[src/rtl/i2c_pkg.sv]
// Shared types and constants for the I2C target reader.
// Latency: n/a (declarations only).
// Backpressure: n/a.
package i2c_pkg;

  // Bit/byte sequencer states.
  typedef enum logic [2:0] {
    IDLE,
    ADDR,
    ADDR_ACK,
    PTR,
    PTR_ACK,
    TX,
    TX_ACK,
    WAIT_STOP
  } state_t;

  // SDA levels of the ninth (acknowledge) bit.
  localparam logic ACK  = 1'b0;
  localparam logic NACK = 1'b1;

  // Bit counter covers the 8 data bits of a byte.
  localparam int BIT_CNT_W = 3;
  localparam logic [BIT_CNT_W-1:0] BIT_LAST = '1;

endpackage

[src/rtl/i2c_target_reader_if.sv]
// Pad and register-bank signals of the I2C target reader.
// Latency: n/a (wiring only).
// Backpressure: none; the bank answers combinationally on data_in.
// Ports: scl_in/sda_in raw pads, sda_oe open-drain pull-down, addr/data_in
//        register bank read port, rd_strobe byte-latch pulse, busy transfer flag.
interface i2c_target_reader_if;
  logic       scl_in;
  logic       sda_in;
  logic       sda_oe;
  logic [3:0] addr;
  logic [7:0] data_in;
  logic       rd_strobe;
  logic       busy;

  modport slave (
    input  scl_in, sda_in, data_in,
    output sda_oe, addr, rd_strobe, busy
  );

  modport master (
    output scl_in, sda_in, data_in,
    input  sda_oe, addr, rd_strobe, busy
  );
endinterface

[src/rtl/i2c_line_filter.sv]
// Pad line conditioner: 2-flop synchronizer, FILTER_LEN glitch filter, edge events.
// Latency: level and rise/fall pulse appear 2 + FILTER_LEN clk after a pad edge.
// Backpressure: none; events are single-clk pulses.
// Ports: clk/rst, line_raw (asynchronous pad), level (filtered), rise/fall (1-clk).
module i2c_line_filter #(
  parameter int FILTER_LEN = 3
) (
  input  logic clk,
  input  logic rst,
  input  logic line_raw,
  output logic level,
  output logic rise,
  output logic fall
);

  localparam int CNT_W = (FILTER_LEN > 1) ? $clog2(FILTER_LEN) : 1;

  logic             sync1;
  logic             sync2;
  logic [CNT_W-1:0] cnt;

  // cnt counts consecutive synchronized samples that disagree with the
  // current level; the FILTER_LEN-th such sample flips the level.
  always_ff @(posedge clk or posedge rst) begin
    if (rst) begin
      sync1 <= 1'b1;
      sync2 <= 1'b1;
      cnt   <= '0;
      level <= 1'b1;
      rise  <= 1'b0;
      fall  <= 1'b0;
    end else begin
      sync1 <= line_raw;
      sync2 <= sync1;
      rise  <= 1'b0;
      fall  <= 1'b0;
      if (sync2 == level) begin
        cnt <= '0;
      end else if (cnt == CNT_W'(FILTER_LEN - 1)) begin
        cnt   <= '0;
        level <= sync2;
        rise  <= sync2;
        fall  <= ~sync2;
      end else begin
        cnt <= cnt + 1'b1;
      end
    end
  end

endmodule

[src/rtl/i2c_target_reader.sv]
// I2C target that sets a register pointer on write and streams bank bytes on read.
// Latency: sda_oe moves 1 clk after a filtered SCL fall; addr follows the pointer by 1 clk.
// Backpressure: none; SCL is never stretched, the bank must answer combinationally.
// Ports: clk/rst, bus (slave modport: pads, bank read port, rd_strobe, busy).
module i2c_target_reader
  import i2c_pkg::*;
#(
  parameter logic [6:0] DEV_ADDR   = 7'h42,
  parameter int         NUM_REGS   = 4,
  parameter int         FILTER_LEN = 3
) (
  input  logic                  clk,
  input  logic                  rst,
  i2c_target_reader_if.slave    bus
);

  localparam logic [3:0] PTR_LAST   = 4'(NUM_REGS - 1);
  localparam logic [7:0] NUM_REGS_B = 8'(NUM_REGS);

  logic scl_lvl, scl_rise, scl_fall;
  logic sda_lvl, sda_rise, sda_fall;

  i2c_line_filter #(.FILTER_LEN(FILTER_LEN)) u_scl_filter (
    .clk      (clk),
    .rst      (rst),
    .line_raw (bus.scl_in),
    .level    (scl_lvl),
    .rise     (scl_rise),
    .fall     (scl_fall)
  );

  i2c_line_filter #(.FILTER_LEN(FILTER_LEN)) u_sda_filter (
    .clk      (clk),
    .rst      (rst),
    .line_raw (bus.sda_in),
    .level    (sda_lvl),
    .rise     (sda_rise),
    .fall     (sda_fall)
  );

  logic start_det, stop_det;
  assign start_det = sda_fall & scl_lvl;
  assign stop_det  = sda_rise & scl_lvl;

  state_t               state, state_nxt;
  logic [BIT_CNT_W-1:0] bit_cnt, bit_cnt_nxt;
  logic [7:0]           shift, shift_nxt;
  logic [3:0]           ptr, ptr_nxt;
  logic [3:0]           addr_q;
  logic                 rw, rw_nxt;
  logic                 sda_oe, sda_oe_nxt;
  logic                 rd_strobe, rd_strobe_nxt;
  logic                 busy, busy_nxt;

  always_ff @(posedge clk or posedge rst) begin
    if (rst) begin
      state     <= IDLE;
      bit_cnt   <= '0;
      shift     <= '0;
      ptr       <= '0;
      addr_q    <= '0;
      rw        <= 1'b0;
      sda_oe    <= 1'b0;
      rd_strobe <= 1'b0;
      busy      <= 1'b0;
    end else begin
      state     <= state_nxt;
      bit_cnt   <= bit_cnt_nxt;
      shift     <= shift_nxt;
      ptr       <= ptr_nxt;
      addr_q    <= ptr;
      rw        <= rw_nxt;
      sda_oe    <= sda_oe_nxt;
      rd_strobe <= rd_strobe_nxt;
      busy      <= busy_nxt;
    end
  end

  // sda_oe is always the complement of the SDA level we want on the bus.
  // In the ACK states bit_cnt is reused as a phase flag: 0 until the
  // acknowledge has been driven (ADDR_ACK/PTR_ACK) or sampled (TX_ACK).
  always_comb begin
    state_nxt     = state;
    bit_cnt_nxt   = bit_cnt;
    shift_nxt     = shift;
    ptr_nxt       = ptr;
    rw_nxt        = rw;
    sda_oe_nxt    = sda_oe;
    rd_strobe_nxt = 1'b0;
    busy_nxt      = busy;

    if (stop_det) begin
      state_nxt  = IDLE;
      sda_oe_nxt = 1'b0;
      busy_nxt   = 1'b0;
    end else if (start_det) begin
      state_nxt   = ADDR;
      bit_cnt_nxt = '0;
      sda_oe_nxt  = 1'b0;
      busy_nxt    = 1'b1;
    end else begin
      unique case (state)
        IDLE, WAIT_STOP: ;

        ADDR, PTR: begin
          if (scl_rise) begin
            shift_nxt   = {shift[6:0], sda_lvl};
            bit_cnt_nxt = bit_cnt + 1'b1;
            if (bit_cnt == BIT_LAST) begin
              state_nxt = (state == ADDR) ? ADDR_ACK : PTR_ACK;
            end
          end
        end

        ADDR_ACK: begin
          if (scl_fall) begin
            if (bit_cnt == '0) begin
              if (shift[7:1] == DEV_ADDR) begin
                sda_oe_nxt  = ~ACK;
                rw_nxt      = shift[0];
                bit_cnt_nxt = 1;
              end else begin
                state_nxt = WAIT_STOP;
              end
            end else if (rw) begin
              // First read byte: latch the bank and present its MSB.
              shift_nxt     = bus.data_in;
              sda_oe_nxt    = ~bus.data_in[7];
              rd_strobe_nxt = 1'b1;
              bit_cnt_nxt   = '0;
              state_nxt     = TX;
            end else begin
              sda_oe_nxt  = 1'b0;
              bit_cnt_nxt = '0;
              state_nxt   = PTR;
            end
          end
        end

        PTR_ACK: begin
          if (scl_fall) begin
            if (bit_cnt == '0) begin
              if (shift < NUM_REGS_B) begin
                ptr_nxt    = shift[3:0];
                sda_oe_nxt = ~ACK;
              end else begin
                sda_oe_nxt = ~NACK;
              end
              bit_cnt_nxt = 1;
            end else begin
              sda_oe_nxt = 1'b0;
              state_nxt  = WAIT_STOP;
            end
          end
        end

        TX: begin
          // MSB is already on the bus from the load; each fall moves on one bit,
          // and the eighth fall hands SDA back for the controller's acknowledge.
          if (scl_fall) begin
            if (bit_cnt == BIT_LAST) begin
              sda_oe_nxt  = 1'b0;
              bit_cnt_nxt = '0;
              state_nxt   = TX_ACK;
            end else begin
              shift_nxt   = {shift[6:0], 1'b0};
              sda_oe_nxt  = ~shift[6];
              bit_cnt_nxt = bit_cnt + 1'b1;
            end
          end
        end

        TX_ACK: begin
          if (scl_rise && bit_cnt == '0) begin
            if (sda_lvl == ACK) begin
              ptr_nxt     = (ptr == PTR_LAST) ? 4'd0 : ptr + 4'd1;
              bit_cnt_nxt = 1;
            end else begin
              state_nxt = WAIT_STOP;
            end
          end else if (scl_fall && bit_cnt != '0) begin
            // addr has followed the incremented pointer for many clks by now.
            shift_nxt     = bus.data_in;
            sda_oe_nxt    = ~bus.data_in[7];
            rd_strobe_nxt = 1'b1;
            bit_cnt_nxt   = '0;
            state_nxt     = TX;
          end
        end

        default: state_nxt = IDLE;
      endcase
    end
  end

  assign bus.sda_oe    = sda_oe;
  assign bus.addr      = addr_q;
  assign bus.rd_strobe = rd_strobe;
  assign bus.busy      = busy;

endmodule

[src/flat_wrapper.sv]
// flat-port wrapper written by rule: the top's interface ports become plain ports
module i2c_target_reader_flat import i2c_pkg::*;
#(
  parameter logic [6:0] DEV_ADDR   = 7'h42,
  parameter int         NUM_REGS   = 4,
  parameter int         FILTER_LEN = 3
)
  (clk, rst, bus_scl_in, bus_sda_in, bus_data_in, bus_sda_oe, bus_addr, bus_rd_strobe, bus_busy);
  i2c_target_reader_if bus_i ();
  input  logic clk;
  input  logic rst;
  input wire logic [$bits(bus_i.scl_in)-1:0] bus_scl_in;
  input wire logic [$bits(bus_i.sda_in)-1:0] bus_sda_in;
  input wire logic [$bits(bus_i.data_in)-1:0] bus_data_in;
  output wire logic [$bits(bus_i.sda_oe)-1:0] bus_sda_oe;
  output wire logic [$bits(bus_i.addr)-1:0] bus_addr;
  output wire logic [$bits(bus_i.rd_strobe)-1:0] bus_rd_strobe;
  output wire logic [$bits(bus_i.busy)-1:0] bus_busy;
  assign bus_i.scl_in = bus_scl_in;
  assign bus_i.sda_in = bus_sda_in;
  assign bus_i.data_in = bus_data_in;
  assign bus_sda_oe = bus_i.sda_oe;
  assign bus_addr = bus_i.addr;
  assign bus_rd_strobe = bus_i.rd_strobe;
  assign bus_busy = bus_i.busy;
  i2c_target_reader #(.DEV_ADDR(DEV_ADDR), .NUM_REGS(NUM_REGS), .FILTER_LEN(FILTER_LEN)) u_core (.clk(clk), .rst(rst), .bus(bus_i));
endmodule
[config.mk]
export PLATFORM = asap7
export DESIGN_NAME = i2c_target_reader_flat
export DESIGN_NICKNAME = d
export VERILOG_FILES = /design/src/rtl/i2c_pkg.sv /design/src/rtl/i2c_target_reader_if.sv /design/src/rtl/i2c_line_filter.sv /design/src/rtl/i2c_target_reader.sv /design/src/flat_wrapper.sv
export SDC_FILE = /design/constraint.sdc
export NUM_CORES = 1
export LEC_CHECK = 0
export ABC_AREA = 1
export BUFFER_PORTS_ARGS = -buffer_cell BUFx2_ASAP7_75t_R
export CAP_MARGIN = 40
export CORE_MARGIN = 1
export CORE_UTILIZATION = 45
export CORNER = BC
export DETAILED_ROUTE_END_ITERATION = 10
export PLACE_DENSITY = 0.75
export SETUP_SLACK_MARGIN = 20.0
export SYNTH_ARGS = -nofsm -noshare
export SYNTH_HDL_FRONTEND = slang
export SYNTH_HIERARCHICAL = 1
export SYNTH_MINIMUM_KEEP_SIZE = 0
export SYNTH_SLANG_ARGS = --single-unit
[constraint.sdc]
# times in ps, capacitances in fF
create_clock -name clk -period 270 [get_ports clk]
set_input_delay 54 -clock clk [delete_from_list [all_inputs] [get_ports clk]]
set_output_delay 54 -clock clk [all_outputs]
set_load 1 [all_outputs]
# Word-level counts from Yosys, hierarchy flattened
# Cells that the tools add are included.
# W data, S select, Z words.
# totals
out_inout_bits,7
register_bits,40
elab_cells,184
inputBits,12
# classes
bitwise_logic,10
mux,82
reduce_logical,19
magnitude_cmp,1
eq_ne,47
add_sub_neg,4
# ops
operator,count
$mux W3,28
$mux W8,8
$pmux W8 S4,1
$mux W1,30
$pmux W3 S5,2
$mux W4,6
$ne A4 B2 Y1 const B,6
$reduce_and A11 Y1,2
$ne A2 B2 Y1 const B,8
$ne A4 B1 Y1 const B,4
$ne A5 B3 Y1 const B,3
$eq A3 B3 Y1 const B,4
$ne A3 B2 Y1 const B,4
$reduce_bool A6 Y1,2
$ne A2 B1 Y1 const B,5
$reduce_and A10 Y1,1
$lt A8 B3 Y1 const B,1
$mux W2,4
$ne A4 B3 Y1 const B,2
$not A1 Y1,8
$pmux W4 S2,1
$reduce_and A8 Y1,1
$eq A7 B7 Y1 const B,1
$reduce_and A7 Y1,1
22 further kinds,30

# Logic depth before layout (Yosys ltp)
# Gate-level depths: netlist of run 1.
# depth
depth_word,7
mapped_depth,11
ltp_nobuf,10

# Hierarchy
# The synthesis of run 1 kept the hierarchy.
# by_module_without_submodules
mod,n_inst,cells_per_inst,area_each_um2,seq_area_each_um2
i2c_target_reader,1,258,32.936,9.856
i2c_line_filter,2,27,4.534,2.654

# Worst setup path after synthesis of run 1
# Ideal clock, no wire load.
# synth_path
kind,reg-to-reg
startpoint,reg u_core.bit_cnt[2]
endpoint,reg u_core.ptr[0]
setup_ps,15.3
path_buffers,0
arrival_ps,194.5
path_slack_ps,60.2
path_stages_with_launch,9
period_less_slack_ps,209.8
required_time_ps,254.7
path_cell_list,DFFASRHQNx1 INVx1 NOR3x2 NAND2x1 NAND2x1 AND2x4 NAND2x2 NAND2x1 OAI21x1
# synth_via
elab_chain_cells,4
word_cells_on_any_way,5
classes_between,eq/ne: 2; reduce/logical: 3
# synth_rtl
element,line_no,text
"start, declared",i2c_target_reader.sv:46,"logic [BIT_CNT_W-1:0] bit_cnt, bit_cnt_nxt;"
"start signal, assigned",i2c_target_reader.sv:68,bit_cnt <= bit_cnt_nxt;
$logic_not A3 Y1 *,"i2c_target_reader.sv:142, i2c_target_reader.sv:174",
$logic_and A1 B1 Y1,i2c_target_reader.sv:174,if (scl_rise && bit_cnt == '0) begin
$ne A2 B1 Y1 (no line),--,
$reduce_and A8 Y1 (no line) *,--,
"end signal, assigned",i2c_target_reader.sv:70,ptr <= ptr_nxt;
"end, declared",i2c_target_reader.sv:48,"logic [3:0] ptr, ptr_nxt;"
# Mark *: on every way between the ends. The rest lies on a longest branch, timed or not.
# A chain may end at the register's enable or synchronous reset.

# Worst setup path in the final report of run 1
# layout_path
startpoint,reg u_core.state[2]
endpoint,reg u_core.shift[2]
# layout_via
elab_chain_cells,4
word_cells_on_any_way,17
classes_between,eq/ne: 13; mux: 1; reduce/logical: 3
# layout_rtl
element,line_no,text
"start, declared",i2c_target_reader.sv:45,"state_t state, state_nxt;"
"start signal, assigned",i2c_target_reader.sv:67,state <= state_nxt;
$eq A3 B2 Y1 / $eq A3 B1 Y1 (equally long branches),i2c_target_reader.sv:102,unique case (state)
$reduce_or A2 Y1,i2c_target_reader.sv:102,
$reduce_bool A4 Y1 (no line) / $ne A2 B2 Y1 (equally long branches),--,
$reduce_and A11 Y1 (no line),--,
"end signal, assigned",i2c_target_reader.sv:69,shift <= shift_nxt;
"end, declared",i2c_target_reader.sv:47,"logic [7:0] shift, shift_nxt;"
# Several ways; a longest one is shown, not always the timed one.

==> results of run 1 <==
-- sequential cells by signal, indices dropped and copies added, names as in the netlist, 2 cells and up --
name                     cells
u_core/bit_cnt               3
u_core/shift                 8
u_core/u_sda_filter/cnt      2
u_core/state                 3
u_core/ptr                   4
u_core/bus.addr              4
u_core/u_scl_filter/cnt      2
-- kinds of logic (layout without fill, tap and decap cells) --
group                  count (synthesis)  in the layout  share of synthesized area [%]
buffers and inverters                 60             82                           9.09
other                                  3             40                          0.312
AO/OA/AOI/OAI                         65             65                           16.9
flip-flops                            40             40                           36.1
XOR/XNOR                               3              3                           1.21
AND/OR/NAND/NOR                      141            141                           36.4
-- how the worst max path moves through the flow --
stage | slack (ps) | end
after floorplan | 60 | u_core/ptr[0]$_DFFE_PP0P_
after global placement | 32 | u_core/ptr[3]$_DFFE_PP0P_
after detailed placement | 28 | u_core/ptr[2]$_DFFE_PP0P_
after CTS | 23 | u_core/ptr[2]$_DFFE_PP0P_
after global routing | 20 | u_core/shift[2]$_DFFE_PP0P_
final | 25 | u_core/shift[2]$_DFFE_PP0P_
-- cells in the mapped netlist (2+ instances only) --
cell | n | area (µm²)
AO21x1 | 21 | 1.84
NAND2x1 | 54 | 4.72
XNOR2x1 | 2 | 0.350
INVx4 | 3 | 0.262
TIEHIx1 | 3 | 0.131
BUFx2 | 2 | 0.146
DFFASRHQNx1 | 40 | 15.2
NOR3x1 | 8 | 1.28
NOR2x1 | 33 | 2.89
AOI211x1 | 2 | 0.350
OAI21x1 | 29 | 3.38
OA21x2 | 3 | 0.306
NOR2x2 | 6 | 0.875
NAND2x2 | 13 | 1.90
BUFx6f | 5 | 0.729
OA22x2 | 2 | 0.292
INVx1 | 41 | 1.79
AND3x1 | 8 | 0.700
AOI21x1 | 8 | 0.933
NAND3x1 | 10 | 1.60
INVx2 | 5 | 0.292
-- critical path: stages (launching register included) --
cell         delay (ps)
DFFASRHQNx1          76
BUFx3                31
NOR2x2               23
NAND2x2              15
NAND2x2              14
NOR2x2               14
NAND2x2              32
NAND2x1              13
OAI21x1               7
-- where the power goes --
group / internal (µW) / total, µW / switching, µW
Sequential: 311 / 414 / 103
Combinational: 378 / 1040 / 660
Clock: 91.8 / 166 / 74.1
-- routing by layer --
metal	wire length [µm]	track usage [%]
M2	267	15.2
M3	306	11.6
M4	50	1.36
M5	17	1.68
M6	0	0
M7	0	0
-- final cells by class --
cell class	instances	area, µm²
sequential	40	15.2
timing repair buffer	23	1.92
tie	40	1.75
fill	468	43.5
inverter	51	2.57
clock buffer	8	1.01
multi-input combinational	209	22.9
tap	70	2.04
-- repair_timing --
action / in CTS / in global routing
setup endpoints to repair: 0 / 15
setup buffers: 0 / 1
hold endpoints to repair: 0 / 0
-- stage by stage --
stage	setup slack [ps]	cells	instance area, µm²	power, µW	hold slack, ps
floorplan	60.2	349	43.6	1410	30.8
global placement	31.5	431	46.0	1440	31.0
detailed placement	27.6	431	46.0	1450	31.1
CTS	22.7	439	47.0	1620	9.36
global route	20.1	441	47.3	1680	7.55
finish	25.4	441	47.3	1620	10.6
==> summary.md, run 1 <==
| Metric | Value |
|---|---|
| Initial Util | about 46% |
| Pwr dens | 34,200 nW/µm² |
| Gate Count Post-Synth | 312 |
| Reg2reg path depth | 8 |
| Antenna diode count | 0 |
| Area Overhead vs Synth | 12.7% |
| Synth Cell Area | roughly 42 µm² |
| Worst Path Arrival | 271 ps |
| Total Nets Final | 382 |
| DR iter-0 viols | 75 |
| Commonest non-fill, non-tap cell in the layout | NAND2x1 |
| Worst Hold Class | in2reg |
| Number of global-route vias before repair | ~2,400 |
| Post-synth cell types | 35 |
| Full die area | 136 µm² |
| Hold path startpoint | bus_sda_in |
| Vias | ~2,600 |
| Cts hold-fix bufs | 0 |
| RR Startpoint | u_core/state[2]$_DFFE_PP0P_ |
| Std-Cell Rows | 35 |
| Crit start category | flop |
| Global Route Usage Sum | 6.09% |
| Largest net degree at the start of global routing | 27 |
| Worst Hold Depth | 1 |
| Layout Utilization | a little over half |
| DR vias/cell | slightly below 6 |
| Placer Congestion | 0.552 |
| First-pass GRT wire length | approximately 1.1 mm |
| Fin crit period | approximately 240 ps |
| Grt total ovfl | 0 |
| Reg-to-reg setup timing slack | around 25 ps |
| CTS Buf Count | 5 |
| Critical path class | reg2reg |
| Most frequent cells in the layout | 54 x NAND2x1, 41 x INVx1, 40 x DFFASRHQNx1, 40 x TIEHIx1, 33 x NOR2x1 |
| Worst skew pair latency | 40 ps |
| Ys async rst share | 100% |
| Pins Over Slew Limit | 0 |
| Port Buffers | 18 |
| Hold endpoint | u_core/u_sda_filter/sync1$_DFF_PP1_ |
| WP data required | roughly 300 ps |
| Worst-path maximum fanout | 11 |
| HPWL Detailed | ~520 µm |
| Reg-to-Reg End | u_core/shift[2]$_DFFE_PP0P_ |
| Sequential area share after synthesis | a little over a third |
| Setup TNS | 0 ps |
| PostCTS Resize Cnt | 0 |
| Synthesis-stage register bit count | 40 |
| Synth Flop Type | DFFASRHQNx1 |
| Die W | about 12 µm |
| Routed Antenna Nets | 0 |
| Clock slew at reported path FFs | 27 ps |
| Worst setup EP type | flop |
| Max Root-Sink Buffers | 2 |
| Drt first pass iters | 2 |
| Num ports | 19 |
| FMAX | 4.09 GHz |
| CP startpoint | u_core/state[2]$_DFFE_PP0P_ |
| Final hold violation count | 0 |
| Worst-Margin Slew | 76.9 ps |
| Unrepaired setup endpoints after global routing | false |
| Syn_area_per_cell | about 0.13 µm² |
| Max VDD drop | ~7.1 mV |
| Layout cell share with drive strength beyond 1 | between 10% and 20% |
| Slew HR | between 70% and 80% |
| Residual DRC count | 0 |
| Routed WL | between 600 and 700 µm |
| H-tree depth | 2 |
| Outcome | finished clean |
| Leakage power | 0.0227 µW |
| CORE AREA | about 91 µm² |
| Total of max-cap violations | 0 |
| Final setup violating endpoints | 0 |
| Avg WL per Cell | 1.45 µm |
| Worst Skew | 4.25 ps |
| Fin crit share | approximately 91% |
| CTS sink cnt | 40 |
| Die H | 11.7 µm |
| Synth warn | 35 |
| Root buffer cell | BUFx2 |
| CTS tree | done |
No activity file was read; power rests on OpenSTA's default activity.
==> inputs of run 2 (changes only) <==
CORE_UTILIZATION = 55   (was 45)
PLACE_DENSITY = 0.86   (was 0.75)
==> run 2 against run 1 <==
Net effect: critical path depth stayed put; final area is 1.2% lower; non-clock buffer count stayed put; clock power is 23% lower; highest routed layer unchanged.
==> summary.md, run 2 (synthesis gave the netlist of run 1 again) <==
| Metric | Value |
|---|---|
| Worst skew pair latency | about 40 ps |
| Die H | approximately 11 µm |
| DR iter-0 viols | 41 |
| Antenna diode count | 0 |
| Area Overhead vs Synth | 11.4% |
| WL M3 | 343 µm |
| Placer Congestion | between 0.5 and 0.6 |
| FMAX | roughly 4.3 GHz |
| Fin crit period | 233 ps |
| Residual DRC count | 0 |
| WP data required | about 300 ps |
| Final setup violating endpoints | 0 |
| Clock slew at reported path FFs | between 20 and 30 ps |
| Register area | approximately 15 µm² |
| Pwr dens | 33,700 nW/µm² |
| Die W | roughly 11 µm |
| Worst-Margin Slew | between 80 and 90 ps |
| CTS Buf Count | 5 |
| Hold slack | approximately 11 ps |
| PostCTS Resize Cnt | 0 |
| M2 wire length | between 200 and 250 µm |
| Cts hold-fix bufs | 0 |
| Total Nets Final | ~380 |
| First-pass GRT wire length | 1.13 mm |
| Largest register by flop count | u_core/shift |
| Number of global-route vias before repair | between 2,000 and 2,500 |
| DP Worst Slack | between 40 and 50 ps |
| DR vias/cell | between 6 and 7 |
| Grt total ovfl | 0 |
| Num ports | 19 |
| Max Root-Sink Buffers | 2 |
| Vias | 2,629 |
| Most frequent cells in the layout | 54 x NAND2x1, 41 x INVx1, 40 x DFFASRHQNx1, 40 x TIEHIx1, 33 x NOR2x1 |
| CTS tree | done |
| Worst Skew | ~4.4 ps |
| Max FFs per register | 8 |
| PnR Total Power | ~1600 µW |
| Avg WL per Cell | around 1.5 µm |
| Global Route Usage Sum | 7.79% |
| Root buffer cell | BUFx2 |
| HPWL Detailed | approximately 540 µm |
| Drt first pass iters | 3 |
| Routed WL | approximately 660 µm |
| CORE AREA | 75.1 µm² |
| Critical path class | reg2reg |
| Routed Antenna Nets | 0 |
| Layout cell share with drive strength beyond 1 | a little under a fifth |
| Port Buffers | 18 |
| Largest net degree at the start of global routing | 27 |
| Pins Over Slew Limit | 0 |
| Fillers | just over 400 |
| Leakage power | between 0.02 and 0.025 µW |
| Final hold violation count | 0 |
| DR WL M4 | ~49 µm |
| CTS sink cnt | 40 |
| Worst setup EP type | flop |
| Fin crit share | between 80% and 90% |
| Crit start category | flop |
| Worst-path maximum fanout | 11 |
| Max VDD drop | 7.38 mV |
| Setup Buffers After CTS | 0 |
| Commonest non-fill, non-tap cell in the layout | NAND2x1 |
| Worst Path Arrival | 269 ps |
| Std-Cell Rows | 32 |
| Unrepaired setup endpoints after global routing | false |
| Worst setup margin | 37.1 ps |
| Total of max-cap violations | 0 |
| Setup TNS | 0 ps |
| Area occupied by multi-input gates | approximately 23 µm² |
| Initial Util | between 50% and 60% |
| H-tree depth | 2 |
| Worst Hold Class | in2reg |
| Slew HR | between 70% and 80% |
| Top sig layer | M5 |
| Full die area | between 100 and 150 µm² |
| Outcome | finished clean |
[run 2: area by class of cell]
type,count,area share [%]
well taps,64,3.99
clock inverters,1,0.187
clock buffers,6,1.28
inverters,51,5.48
multi-input cells,209,48.9
flip-flops and latches,40,32.4
repair buffers,23,3.99
tie cells,40,3.74
[run 2: through the flow]
step	cells	util [%]	area (µm²)
global route	434	62.3	46.8
global placement	426	61.1	45.9
CTS	433	62.0	46.6
finish	434	62.3	46.8
floorplan	349	-	43.6
detailed placement	426	61.1	45.9
[run 2: power by group]
group | leakage [µW] | switching [µW] | internal (µW)
Clock | 0.000511 | 74.1 | 52.7
Sequential | 0.00443 | 109 | 311
Combinational | 0.0173 | 657 | 375
[run 2: path summary, 6_finish.rpt]
| kind | depth (start not counted) | slack [ps] | startpoint | end |
|---|---|---|---|---|
| setup / recovery | 8 | 37 | u_core/state[0]$_DFFE_PP0P_ | u_core/shift[2]$_DFFE_PP0P_ |
| hold / removal | 1 | 11 | bus_scl_in | u_core/u_scl_filter/sync1$_DFF_PP1_ |
| setup reg to reg | 8 | 37 | u_core/state[0]$_DFFE_PP0P_ | u_core/shift[2]$_DFFE_PP0P_ |
| hold reg to reg | 1 | 32 | u_core/u_scl_filter/sync1$_DFF_PP1_ | u_core/u_scl_filter/sync2$_DFF_PP1_ |
| max in group asynchronous | 3 | 183 | rst | u_core/ptr[0]$_DFFE_PP0P_ |
| min in group asynchronous | 2 | 22 | rst | u_core/u_sda_filter/fall$_DFF_PP0_ |
[run 2: worst max-delay path, stage by stage (launching register included)]
cell	delay [ps]
DFFASRHQNx1	73
INVx4	20
NAND3x1	23
INVx1	18
NOR2x1	10
AND3x2	30
NAND2x2	24
NAND2x1	18
OAI21x1	10
[run 2: metal layers]
| metal | vias up | GRT usage, % |
|---|---|---|
| M6 | 0 | 0 |
| M7 | - | 0 |
| M3 | 132 | 16.0 |
| M2 | 1435 | 17.9 |
| M5 | 0 | 2.27 |
| M1 | 1046 | - |
| M4 | 16 | 1.87 |
==> inputs of run 3 (changes only) <==
CORE_UTILIZATION = 60   (was 55)
PLACE_DENSITY = 0.92   (was 0.86)
==> run 3 against run 2 <==
Net effect: global-route usage up 0.26 points; die area down 6.8%; sequential share of layout area up 0.14 points; worst setup slack worse by 0.40 ps; utilization up 6.9 points; register-to-register slack about the same; first-iteration DRC count up 76%; worst hold slack worse by 0.70 ps; sequential power down 3%; clock power down 17%; non-clock buffer count up 1; largest cell class unchanged.
==> summary.md, run 3 (synthesis gave the netlist of run 1 again) <==
| Metric | Value |
|---|---|
| Largest net degree at the start of global routing | 27 |
| Pwr dens | 33,600 nW/µm² |
| Setup Buffers After CTS | 0 |
| Std-Cell Rows | 30 |
| HPWL Detailed | 535 µm |
| Drt first pass iters | 4 |
| Worst-Margin Slew | between 80 and 90 ps |
| Antenna diode count | 0 |
| CORE AREA | 67.4 µm² |
| Avg WL per Cell | 1.56 µm |
| Slew HR | around three quarters |
| Worst Hold Depth | 1 |
| Worst-path maximum fanout | 8 |
| Outcome | finished clean |
| PnR Total Power | ~1600 µW |
| Num ports | 19 |
| Fin crit share | between 80 and 90% |
| WP data required | slightly below 300 ps |
| Routed Antenna Nets | 0 |
| Crit start category | flop |
| Leakage power | roughly 0.022 µW |
| Largest register by flop count | u_core/shift |
| P_sw | 846 µW |
| Final setup violating endpoints | 0 |
| PostCTS Resize Cnt | 0 |
| Final hold violation count | 0 |
| Setup TNS | 0 ps |
| Placed Area | roughly 46 µm² |
| Number of global-route vias before repair | ~2,600 |
| Placer Congestion | around 0.53 |
| Root buffer cell | BUFx2 |
| Critical path class | reg2reg |
| Clock slew at reported path FFs | approximately 28 ps |
| Worst Path Arrival | roughly 260 ps |
| DR iter-0 viols | just over 70 |
| Worst skew pair latency | around 40 ps |
| FMAX | 4.29 GHz |
| Reg2reg path depth | 8 |
| Routed WL | about 670 µm |
| Max FFs per register | 8 |
| Die H | about 10 µm |
| CTS Buf Count | 5 |
| Clock Power Share | 6.7% |
| Hold slack | ~10 ps |
| DR vias/cell | 6.24 |
| Total Nets Final | about 380 |
| Unrepaired setup endpoints after global routing | false |
| Worst Skew | 3.27 ps |
| Initial Util | ~62% |
| Max VDD drop | between 6 and 7 mV |
| CTS tree | done |
| Sw frac | between 50% and 60% |
| Sequential share of power | roughly a quarter |
| Combinational power share | 67.2% |
| Global Route Usage Sum | 8.05% |
| Reg-to-reg setup timing slack | between 30 and 40 ps |
| Residual DRC count | 0 |
| Cts hold-fix bufs | 0 |
| Design area | approximately 47 µm² |
| Layout Utilization | 69.2% |
| Vias | roughly 2,700 |
| Most frequent cells in the layout | 54 x NAND2x1, 41 x INVx1, 40 x DFFASRHQNx1, 40 x TIEHIx1, 33 x NOR2x1 |
| Die W | 10.4 µm |
| First-pass GRT wire length | roughly 1.1 mm |
| H-tree depth | 2 |
| Fin crit period | 233 ps |
| Worst setup EP type | flop |
| Total of max-cap violations | 0 |
| Hold path startpoint | bus_sda_in |
| CTS sink cnt | 40 |
| Max Root-Sink Buffers | 2 |
| RR Startpoint | u_core/state[0]$_DFFE_PP0P_ |
| Port Buffers | 18 |
| Commonest non-fill, non-tap cell in the layout | NAND2x1 |
| Grt total ovfl | 0 |
| Hold endpoint | u_core/u_sda_filter/sync1$_DFF_PP1_ |
| Layout cell share with drive strength beyond 1 | 19.4% |
| Worst Hold Class | in2reg |
| Reg-to-Reg End | u_core/ptr[0]$_DFFE_PP0P_ |
| Pint | between 700 and 800 µW |
| Full die area | about 110 µm² |
| Area Overhead vs Synth | 10.9% |
| Pins Over Slew Limit | 0 |
-- run 3: changes by cell type in the layout (fill, tap and decap cells not counted) --
cell    previous run  this run
INVx3              1         3
BUFx12             1         0
BUFx3              4         5
INVx4              4         3
-- run 3: critical path, stage by stage, from the launching register on --
cell	delay (ps)
DFFASRHQNx1	67
NAND2x2	34
NOR2x2	23
NAND2x1	23
NAND2x1	14
AND2x4	18
NAND2x2	19
NAND2x1	12
OAI21x1	7
-- run 3: routing by layer --
layer	up-vias	wire [µm]	track usage (%)
M7	-	0	0
M6	0	0	0
M5	0	15	2.21
M4	14	53	1.56
M3	142	357	17.1
M2	1487	245	18.2
M1	1048	-	-
-- run 3: layout make-up --
cell class              instances  area, µm²
clock buffers                   5      0.365
fillers                       344       20.8
flip-flops and latches         40       15.2
clock inverters                 2      0.146
inverters                      51       2.57
multi-input cells             209       22.9
well taps                      60       1.75
repair buffers                 24       1.95
tie cells                      40       1.75
-- run 3: power groups by stage --
stage | clock (µW) | sequential, µW | combinational, µW
after floorplan | 0 | 390 | 1020
after global placement | 0 | 414 | 1020
after detailed placement | 0 | 417 | 1040
after CTS | 106 | 411 | 1040
after global routing | 112 | 414 | 1100
final | 105 | 408 | 1050
-- run 3: how the worst max path moves through the flow --
stage                                        from                        end  slack [ps]  cells past startpoint
floorplan           u_core/bit_cnt[2]$_DFFE_PP0P_  u_core/ptr[0]$_DFFE_PP0P_          60                      8
global placement      u_core/state[0]$_DFFE_PP0P_  u_core/ptr[3]$_DFFE_PP0P_          40                      8
detailed placement    u_core/state[0]$_DFFE_PP0P_  u_core/ptr[2]$_DFFE_PP0P_          35                      8
CTS                   u_core/state[0]$_DFFE_PP0P_  u_core/ptr[2]$_DFFE_PP0P_          31                      8
global route          u_core/state[0]$_DFFE_PP0P_  u_core/ptr[1]$_DFFE_PP0P_          29                      8
finish                u_core/state[0]$_DFFE_PP0P_  u_core/ptr[0]$_DFFE_PP0P_          37                      8
-- run 3: stage by stage --
stage	worst slack (ps)	instances
finish	36.7	431
global placement	39.9	422
detailed placement	35.4	422
floorplan	60.2	349
global route	28.9	431
CTS	30.8	429
